--- src/rtl/plic_target.sv ---
// plic_target - target-side core of a PLIC.
//
// Latches rising edges of the gateway request lines as pending bits, picks
// the highest-priority enabled pending source (ties go to the lowest ID),
// raises irq when that priority exceeds the hart threshold, and serves the
// hart's claim/complete handshake.  A valid complete returns a fixed-width
// interrupt_complete pulse to the gateway of the completed source.
//
// Ports:
//   clk, reset_n            clock, asynchronous active-low reset
//   interrupt_request[N]    request pulses from gateways (bit i = ID i+1)
//   priority_in[N*IW]       flat priorities, slice i = priority of ID i+1
//   enable[N]               per-source enable mask
//   threshold[IW]           hart priority threshold
//   claim_req / claim_ack   claim handshake, claim_id valid with claim_ack
//   complete_req/complete_id/complete_ready  complete handshake
//   interrupt_complete[N]   completion pulse per gateway
//   irq                     interrupt to the hart
//
// Optional feature: define PLIC_INSERVICE_MASK_EN to exclude in-service
// sources from arbitration until they are completed.
module plic_target #(
  parameter int Number_of_Sources = 5,
  parameter int Interrupt_Width   = 3,
  parameter int Id_Width          = 3,
  parameter int Complete_Pulse    = 4
) (
  input  logic                                         clk,
  input  logic                                         reset_n,
  input  logic [Number_of_Sources-1:0]                 interrupt_request,
  input  logic [Number_of_Sources*Interrupt_Width-1:0] priority_in,
  input  logic [Number_of_Sources-1:0]                 enable,
  input  logic [Interrupt_Width-1:0]                   threshold,
  input  logic                                         claim_req,
  output logic                                         claim_ack,
  output logic [Id_Width-1:0]                          claim_id,
  input  logic                                         complete_req,
  input  logic [Id_Width-1:0]                          complete_id,
  output logic                                         complete_ready,
  output logic [Number_of_Sources-1:0]                 interrupt_complete,
  output logic                                         irq
);

  localparam int CntW = (Complete_Pulse > 2) ? $clog2(Complete_Pulse) : 1;

  typedef enum logic {C_IDLE, C_PULSE} cstate_t;

  cstate_t                      cstate;
  logic [CntW-1:0]              count;
  logic [Number_of_Sources-1:0] req_q;
  logic [Number_of_Sources-1:0] pending;
  logic [Number_of_Sources-1:0] inservice;
  logic [Id_Width-1:0]          win_id;
  logic [Interrupt_Width-1:0]   win_prio;
  logic                         claim_clr_q;

  logic [Number_of_Sources-1:0] req_edge;
  logic [Number_of_Sources-1:0] cand;
  logic [Number_of_Sources-1:0] claim_sel;
  logic [Number_of_Sources-1:0] cmp_sel;
  logic [Id_Width-1:0]          best_id;
  logic [Interrupt_Width-1:0]   best_prio;
  logic                         arb_valid;
  logic                         claim_take;
  logic                         claim_hit;
  logic                         cmp_fire;

  // win_id/win_prio lag pending by one cycle; after a claim clears a bit
  // they are stale for that cycle, so claims are held off until refreshed.
  assign arb_valid = ~claim_clr_q;

  always_comb begin
    req_edge  = interrupt_request & ~req_q;
    cand      = '0;
    best_id   = '0;
    best_prio = '0;
    claim_sel = '0;
    cmp_sel   = '0;
    for (int unsigned i = 0; i < Number_of_Sources; i++) begin
`ifdef PLIC_INSERVICE_MASK_EN
      cand[i] = pending[i] & enable[i] & ~inservice[i] &
                (priority_in[i*Interrupt_Width +: Interrupt_Width] != '0);
`else
      cand[i] = pending[i] & enable[i] &
                (priority_in[i*Interrupt_Width +: Interrupt_Width] != '0);
`endif
      // Strict '>' keeps the lowest ID on a priority tie.
      if (cand[i] && (priority_in[i*Interrupt_Width +: Interrupt_Width] > best_prio)) begin
        best_prio = priority_in[i*Interrupt_Width +: Interrupt_Width];
        best_id   = Id_Width'(i + 1);
      end
    end
    // Claims during the ack cycle are ignored: the master drops its level
    // request on seeing claim_ack.
    claim_take = claim_req & arb_valid & ~claim_ack;
    claim_hit  = claim_take & (win_prio > threshold);
    for (int unsigned i = 0; i < Number_of_Sources; i++) begin
      claim_sel[i] = claim_hit & (win_id == Id_Width'(i + 1));
      cmp_sel[i]   = (complete_id == Id_Width'(i + 1));
    end
    // cmp_sel is all-zero for ID 0 or out-of-range IDs, which drops them.
    cmp_fire = (cstate == C_IDLE) & complete_req & (|(cmp_sel & inservice));
  end

  always_ff @(posedge clk or negedge reset_n) begin
    if (!reset_n) begin
      req_q       <= '0;
      pending     <= '0;
      inservice   <= '0;
      win_id      <= '0;
      win_prio    <= '0;
      irq         <= 1'b0;
      claim_ack   <= 1'b0;
      claim_id    <= '0;
      claim_clr_q <= 1'b0;
    end else begin
      req_q       <= interrupt_request;
      // A new request edge wins over a simultaneous claim clear.
      pending     <= (pending & ~claim_sel) | req_edge;
      // Complete sees the pre-claim in-service value.
      inservice   <= (inservice & ~(cmp_fire ? cmp_sel : '0)) | claim_sel;
      win_id      <= best_id;
      win_prio    <= best_prio;
      irq         <= (win_prio > threshold);
      claim_ack   <= claim_take;
      claim_clr_q <= |claim_sel;
      if (claim_take) begin
        claim_id <= claim_hit ? win_id : '0;
      end
    end
  end

  always_ff @(posedge clk or negedge reset_n) begin
    if (!reset_n) begin
      cstate             <= C_IDLE;
      count              <= '0;
      interrupt_complete <= '0;
      complete_ready     <= 1'b1;
    end else begin
      case (cstate)
        C_IDLE: begin
          if (cmp_fire) begin
            interrupt_complete <= cmp_sel;
            count              <= CntW'(Complete_Pulse - 1);
            complete_ready     <= 1'b0;
            cstate             <= C_PULSE;
          end
        end
        C_PULSE: begin
          if (count == '0) begin
            interrupt_complete <= '0;
            complete_ready     <= 1'b1;
            cstate             <= C_IDLE;
          end else begin
            count <= count - CntW'(1);
          end
        end
      endcase
    end
  end

endmodule
--- config.mk ---
export PLATFORM = ihp-sg13g2
export DESIGN_NAME = plic_target
export DESIGN_NICKNAME = d
export VERILOG_FILES = /design/src/rtl/plic_target.sv
export SDC_FILE = /design/constraint.sdc
export NUM_CORES = 1
export LEC_CHECK = 0
export BUFFER_PORTS_ARGS = -buffer_cell sg13g2_buf_4
export CORE_UTILIZATION = 40
export CTS_CLUSTER_DIAMETER = 200
export DETAILED_ROUTE_END_ITERATION = 8
export PLACE_DENSITY = 0.6
export SKIP_LAST_GASP = 1
export SYNTH_ARGS = -nofsm -noshare
export SYNTH_HDL_FRONTEND = slang
export SYNTH_SLANG_ARGS = --single-unit
--- constraint.sdc ---
create_clock -name clk -period 2.4 [get_ports clk]
set_input_delay 0.36 -clock clk [delete_from_list [all_inputs] [get_ports clk]]
set_output_delay 0.36 -clock clk [all_outputs]
set_load 0.01 [all_outputs]
==> PnR_summary.wiki, run 1 <==
{| class="wikitable"
! Metric !! Value
|-
| Outcome || complete, no violations
|-
| Routability congestion estimate from global placement || 0.4952
|-
| Port buffer count || 45
|-
| Total number of tap cells || 0
|-
| Static Leak || 286.8 nW
|-
| Die Footprint || 17110 sq um
|-
| Area of the mapped netlist || 3671 sq um
|-
| Detailed Routing Iterations Pass 1 || 4
|-
| Final standard cell area without fillers || 4482 sq um
|-
| Synthesized area per cell || 15.11 sq um
|-
| Worst-Margin Slew || 341.6 ps
|-
| Nets || 336
|-
| Final setup violation count || 0
|-
| Wire length of the first global-routing pass || 10760 um
|-
| Pwr per Cell Area || 389.2 nW/um^2
|-
| Maximum vdd ir drop || 2586 uV
|-
| Post-synthesis net count || 278
|-
| 1st-iter DRT viols || 106
|-
| Placement-stage worst setup slack || 558.4 ps
|-
| Startpoint class of the critical path || register
|-
| Unrepaired setup endpoints after global routing || no
|-
| Type of destination of the critical path || register
|-
| Total chip power || 1.744 mW
|-
| Class of the most critical hold timing path || primary input to register
|-
| Final max-slew violation count || 0
|-
| Worst-skew pair later-pin latency || 220 ps
|-
| Clock sinks || 36
|-
| Maximum operating frequency || 604.6 MHz
|-
| Clock skew after layout || 2.729 ps
|-
| Horizontal extent of the die || 130.8 um
|-
| Commonest non-fill, non-tap cells in the layout || buf_4 (54), dfrbpq_1 (36), nand2_1 (31)
|-
| Seq/Total Area, Yosys || 0.4805
|-
| Inserted Diodes || 0
|-
| Maximum count of clock buffers along a single path || 2
|-
| Count of vias placed by the detailed router || 1804
|-
| Num CTS Buffers || 9
|-
| DIE HEIGHT || 130.8 um
|-
| Gr ovfl total || 0
|-
| Area of the core || 8666 sq um
|-
| PnR worst setup slack || 746.1 ps
|-
| Highest net fanout along the worst path || 7
|-
| Count of synthesis-stage warnings from yosys || 1
|-
| Clock tree from TritonCTS || done
|-
| #FFs+latches synth || 36
|-
| Number of placement rows || 24
|-
| Maximum number of pins on one net before global-route repair || 9
|-
| Number of max-fanout violations in the final report || 0
|-
| Count of maximum capacitance violations || 0
|-
| Via/cell ratio || 5.954
|-
| Data arrival time of the critical path || 1740 ps
|-
| Total Routing Usage GR || 0.05500
|-
| Clk pin slew, worst setup/hold paths || 40 ps
|-
| Post-detailed-route wirelength per cell || 21.17 um
|-
| Initial cell density of the core || 0.4236
|-
| Total negative slack for setup checks || 0 ps
|-
| Number of fillers in the final layout || 519
|-
| Residual DRC || 0
|-
| Setup CP Type || register to register
|-
| Remaining number of nets flagged by the antenna check after routing || 0
|-
| Fraction of final layout cells sized beyond drive strength 1 || 0.1782
|-
| Number of H-tree levels || 3
|-
| Count of instances resized after the clock tree is built || 0
|-
| Syn Inst Count || 243
|-
| Area after DPL || 4329 sq um
|-
| Root buffer cell || buf_4
|-
| Placed Cells || 290
|-
| Required time at the worst-slack endpoint || 2490 ps
|-
| Sum of net half-perimeters after detailed placement || 5369 um
|-
| Final instance count without filler cells || 303
|-
| P&R area growth vs syn || 22.10%
|-
| Hold Violations, Final || 0
|-
| Total wire length after detailed routing || 6414 um
|-
| Normalized max-slew margin || 0.8638
|-
| Number of antenna violations at the first check in global routing || 0
|-
| Leading cell type in the layout, fill and taps excluded || buf_4
|-
| Top Ports || 46
|-
| Fin util || 0.5172
|-
| Number of global-route vias before repair || 1880
|-
| Worst hold slack || 222.5 ps
|-
| Period Utilization, post-route || 0.6891
|-
| Number of different library cells in the post-synthesis netlist || 24
|-
| Number of buffers inserted by hold repair at cts || 0
|-
| Minimum clock period after layout || 1654 ps
|-
| Post-CTS setup buffer count || 0
|}
[worst paths after layout]
path / startpoint / to / slack, ps / cells past startpoint
worst min-delay path: interrupt_request[4] / req_q[4]$_DFF_PN0_ / 220 / 1
min in group asynchronous: reset_n / pending[2]$_DFF_PN0_ / 330 / 1
worst max-delay path: pending[0]$_DFF_PN0_ / win_id[1]$_DFF_PN0_ / 750 / 8
max in group asynchronous: reset_n / claim_ack$_DFF_PN0_ / 1590 / 3
worst min register to register: req_q[1]$_DFF_PN0_ / pending[1]$_DFF_PN0_ / 260 / 1
worst max register to register: pending[0]$_DFF_PN0_ / win_id[1]$_DFF_PN0_ / 750 / 8
[final cells by class]
cell class | count | area, sq um | area share
clock buffer | 9 | 130.6 | 0.02915
sequential | 36 | 1764 | 0.3935
clock inverter | 4 | 21.77 | 0.004858
inverter | 20 | 108.9 | 0.02429
timing repair buffer | 51 | 696.7 | 0.1555
multi-input combinational | 183 | 1760 | 0.3927
[worst max-delay path, cell delays in order (launching register included)]
cell	delay [ps]
dfrbpq_1	210
and2_1	140
a221oi_1	330
and2_1	190
a221oi_1	140
o21ai_1	120
nor3_1	50
or4_1	190
a221oi_1	150
[cell usage after synthesis]
cell,number,area share
dfrbpq_1,36,0.48
nand2_1,31,0.061
o21ai_1,29,0.072
inv_1,20,0.030
a21oi_1,13,0.032
nand2b_1,13,0.032
a21o_1,12,0.042
nand3_1,12,0.030
nor2b_1,12,0.030
and2_1,11,0.027
a221oi_1,9,0.036
a22oi_1,9,0.027
nor2_1,8,0.016
nor3_1,8,0.020
and3_1,4,0.014
nand3b_1,4,0.014
buf_1,2,0.0040
or2_1,2,0.0049
or3_1,2,0.0069
or4_1,2,0.0079
and4_1,1,0.0040
buf_2,1,0.0025
buf_4,1,0.0040
mux2_1,1,0.0049
[registers in the layout (all words and copies together) (netlist names)]
register            count
irq                     1
req_q                   5
interrupt_complete      5
claim_ack               1
win_prio                3
claim_id                3
inservice               5
cstate                  1
claim_clr_q             1
count                   2
pending                 5
complete_ready          1
win_id                  3
[cells by family (layout without fill, tap and decap cells)]
group,count (synthesis),after routing,synth area share
AOI/OAI and AO/OA,72,72,0.2075
buffers and inverters,24,84,0.04004
DFF,36,36,0.4805
muxes,1,1,0.004944
and+or+nand+nor,110,110,0.2670
[layer usage]
metal,GRT usage,wire [um],vias up
Metal2,0.1413,3558,769
Metal4,0,108,0
Metal1,-,-,1003
Metal5,0,0,-
Metal3,0.08583,2747,32
[power breakdown]
| part | total (mW) | switching [mW] | internal [mW] |
|---|---|---|---|
| registers | 1.09 | 0.0644 | 1.02 |
| logic | 0.387 | 0.185 | 0.202 |
| clock network | 0.272 | 0.129 | 0.142 |
| total | 1.74 | 0.379 | 1.36 |
(Power assumes the default switching activity.)
==> run 2: changes to the inputs <==
--- a/config.mk
+++ b/config.mk
@@ -9,7 +9,7 @@
 export CORE_UTILIZATION = 40
 export CTS_CLUSTER_DIAMETER = 200
 export DETAILED_ROUTE_END_ITERATION = 8
-export PLACE_DENSITY = 0.6
+export PLACE_DENSITY = 0.62
 export SKIP_LAST_GASP = 1
 export SYNTH_ARGS = -nofsm -noshare
 export SYNTH_HDL_FRONTEND = slang
==> constraint.sdc (replaced) <==
create_clock -name clk -period 1.46 [get_ports clk]
set_input_delay 0.219 -clock clk [delete_from_list [all_inputs] [get_ports clk]]
set_output_delay 0.219 -clock clk [all_outputs]
set_load 0.01 [all_outputs]
==> run 2 against run 1 <==
  * The run now ends with setup timing unresolved
  * Combinational power is 89% higher
  * Wire length grew 14%
  * Clock power up 67%
  * First-iteration DRC count up 20%
  * Flip-flop and latch count unchanged
  * Final cell count increased by 19%
  * Sequential power grew 64%
  * Non-clock buffer count is 57 higher
  * Total power is 71% higher
  * Critical path type unchanged
  * Critical endpoint unchanged
  * Largest cell class is now multi-input gates
==> PnR_summary.wiki, run 2 (synthesized netlist as in run 1, its figures left out) <==
{| class="wikitable"
! Metric !! Value
|-
| Outcome || complete, but fails checks
|-
| Failing checks || setup timing
|-
| Via/cell ratio || 5.614
|-
| Relative contribution of sequential cells to total power || 0.601
|-
| PnR worst setup slack || -81.84 ps
|-
| Total stage count of the critical path || 9
|-
| Final instance count without filler cells || 360
|-
| Cell depth of the worst min-delay path || 1
|-
| Fraction of final layout cells sized beyond drive strength 1 || 0.1833
|-
| Residual DRC || 0
|-
| Hold Startpoint || interrupt_request[4]
|-
| Clock sinks || 36
|-
| Startpoint class of the critical path || register
|-
| Highest net fanout along the worst path || 5
|-
| Num CTS Buffers || 9
|-
| Top Ports || 46
|-
| Total wire length after detailed routing || 7335 um
|-
| Normalized max-slew margin || 0.9055
|-
| Minimum clock period after layout || 1542 ps
|-
| Setup CP Type || register to register
|-
| Worst Path Buf+Inv || 1
|-
| Gr ovfl total || 0
|-
| Worst-Margin Slew || 237.1 ps
|-
| Part of the power in combinational logic || 0.246
|-
| Clk pin slew, worst setup/hold paths || 40 ps
|-
| Remaining number of nets flagged by the antenna check after routing || 0
|-
| Clock power share || 0.153
|-
| Wire length of the first global-routing pass || 12170 um
|-
| P&R area growth vs syn || 34.31%
|-
| Fin util || 0.5689
|-
| Port buffer count || 45
|-
| Clock skew after layout || 5.372 ps
|-
| Area after DPL || 4630 sq um
|-
| Routed Metal4 length || 135 um
|-
| Worst path top cell family by delay || simple AND/OR/NAND/NOR gates
|-
| Placement-stage worst setup slack || -156.9 ps
|-
| Post-detailed-route wirelength per cell || 20.38 um
|-
| Final setup violation count || 4
|-
| NetSw || 670.4 uW
|-
| Number of max-fanout violations in the final report || 0
|-
| Data arrival time of the critical path || 1630 ps
|-
| DIE HEIGHT || 130.8 um
|-
| Count of maximum capacitance violations || 0
|-
| Hold Violations, Final || 0
|-
| Share of total power consumed by net switching || 0.2253
|-
| Max incr delay on CP || 230 ps
|-
| Final standard cell area without fillers || 4930 sq um
|-
| FF-to-FF Start || pending[0]$_DFF_PN0_
|-
| Reg-to-reg critical path endpoint || win_id[1]$_DFF_PN0_
|-
| Int Power || 2.304 mW
|-
| Leading cell type in the layout, fill and taps excluded || buf_1
|-
| Routed length on Metal3 || 3190 um
|-
| Worst reg2reg setup slack || -80 ps
|-
| Maximum number of pins on one net before global-route repair || 9
|-
| Number of antenna violations at the first check in global routing || 0
|-
| Pwr per Cell Area || 603.4 nW/um^2
|-
| Final max-slew violation count || 0
|-
| Count of vias placed by the detailed router || 2021
|-
| Slowest CP cell || or4_1
|-
| Ordered cell list for the critical path || and2_2 -> a21oi_2 -> or3_1 -> buf_1 -> a21o_1 -> a22oi_1 -> nor3_1 -> or4_1 -> a221oi_1
|-
| Type of destination of the critical path || register
|-
| Nets || 393
|-
| Number of global-route vias before repair || 2079
|-
| Total Routing Usage GR || 0.06134
|-
| Total negative slack for setup checks || -191.6 ps
|-
| Class of the most critical hold timing path || primary input to register
|-
| Horizontal extent of the die || 130.8 um
|-
| Wire length on Metal2 || 4010 um
|-
| Maximum vdd ir drop || 6243 uV
|-
| Maximum count of clock buffers along a single path || 2
|-
| Required time at the worst-slack endpoint || 1550 ps
|-
| Maximum operating frequency || 648.6 MHz
|-
| Die Footprint || 17110 sq um
|-
| Number of H-tree levels || 3
|-
| Placed Cells || 331
|-
| Highest Signal Layer || Metal4
|-
| Worst setup path startpoint || pending[0]$_DFF_PN0_
|-
| Commonest non-fill, non-tap cells in the layout || buf_1 (59), buf_4 (54), dfrbpq_1 (34)
|-
| Detailed Routing Iterations Pass 1 || 4
|-
| Total chip power || 2.975 mW
|-
| Hold EP || req_q[4]$_DFF_PN0_
|-
| Static Leak || 259.3 nW
|-
| Clock tree from TritonCTS || done
|-
| Area of the core || 8666 sq um
|-
| Initial cell density of the core || 0.4236
|-
| Sum of net half-perimeters after detailed placement || 5836 um
|-
| Depth of the most critical reg-to-reg path || 9
|-
| Root buffer cell || buf_4
|-
| Number of buffers inserted by hold repair at cts || 0
|-
| Routability congestion estimate from global placement || 0.4909
|-
| Total number of tap cells || 0
|-
| Number of placement rows || 24
|-
| Inserted Diodes || 0
|-
| Worst-skew pair later-pin latency || 230 ps
|-
| 1st-iter DRT viols || 127
|-
| Period Utilization, post-route || 1.056
|-
| Unrepaired setup endpoints after global routing || yes
|-
| Worst hold slack || 84.74 ps
|}
## run 2: cell count changes in the layout (fill, tap and decap cells not counted), moves of 3 or more
cell     previous run  this run
buf_2               0         4
buf_1               6        59
a21oi_1            13        10
a21oi_2             0         3
## run 2: power by group through the flow
stage / Combinational, mW / Sequential, mW / Clock, mW
after floorplan: 0.373 / 1.79 / 0
after global placement: 0.692 / 1.80 / 0
after detailed placement: 0.699 / 1.80 / 0
after CTS: 0.718 / 1.79 / 0.469
after global routing: 0.822 / 1.81 / 0.508
final: 0.731 / 1.79 / 0.455
## run 2: worst max-delay path by stage
| stage | slack (ps) | endpoint |
|---|---|---|
| floorplan | -30 | win_id[1]$_DFF_PN0_ |
| global placement | -150 | win_id[0]$_DFF_PN0_ |
| detailed placement | -160 | win_id[1]$_DFF_PN0_ |
| CTS | -60 | win_id[1]$_DFF_PN0_ |
| global route | -210 | win_id[1]$_DFF_PN0_ |
| finish | -80 | win_id[1]$_DFF_PN0_ |
## run 2: worst reg2reg max path: stages, from the launching register on
cell and delay [ps]:
dfrbpq_2 210, and2_2 120, a21oi_2 70, or3_1 210
buf_1 100, a21o_1 110, a22oi_1 140, nor3_1 90
or4_1 230, a221oi_1 130
## run 2: metal layers
metal / up-vias / GRT usage
Metal5: - / 0
Metal4: 0 / 0
Metal3: 35 / 0.09337
Metal2: 870 / 0.1607
Metal1: 1116 / -
## run 2: timing repair
action,in CTS,in global routing
setup buffers,11,10
endpoints found under the setup margin,4,4
pin swaps,7,17
gates resized for setup,5,4
## run 2: final cells by class
cell class                 instances  area [sq um]
clock buffer                       9         130.6
clock inverter                     4         21.77
fill                             512          3736
inverter                          20         108.9
multi-input combinational        183          1784
sequential                        36          1767
timing repair buffer             108          1118
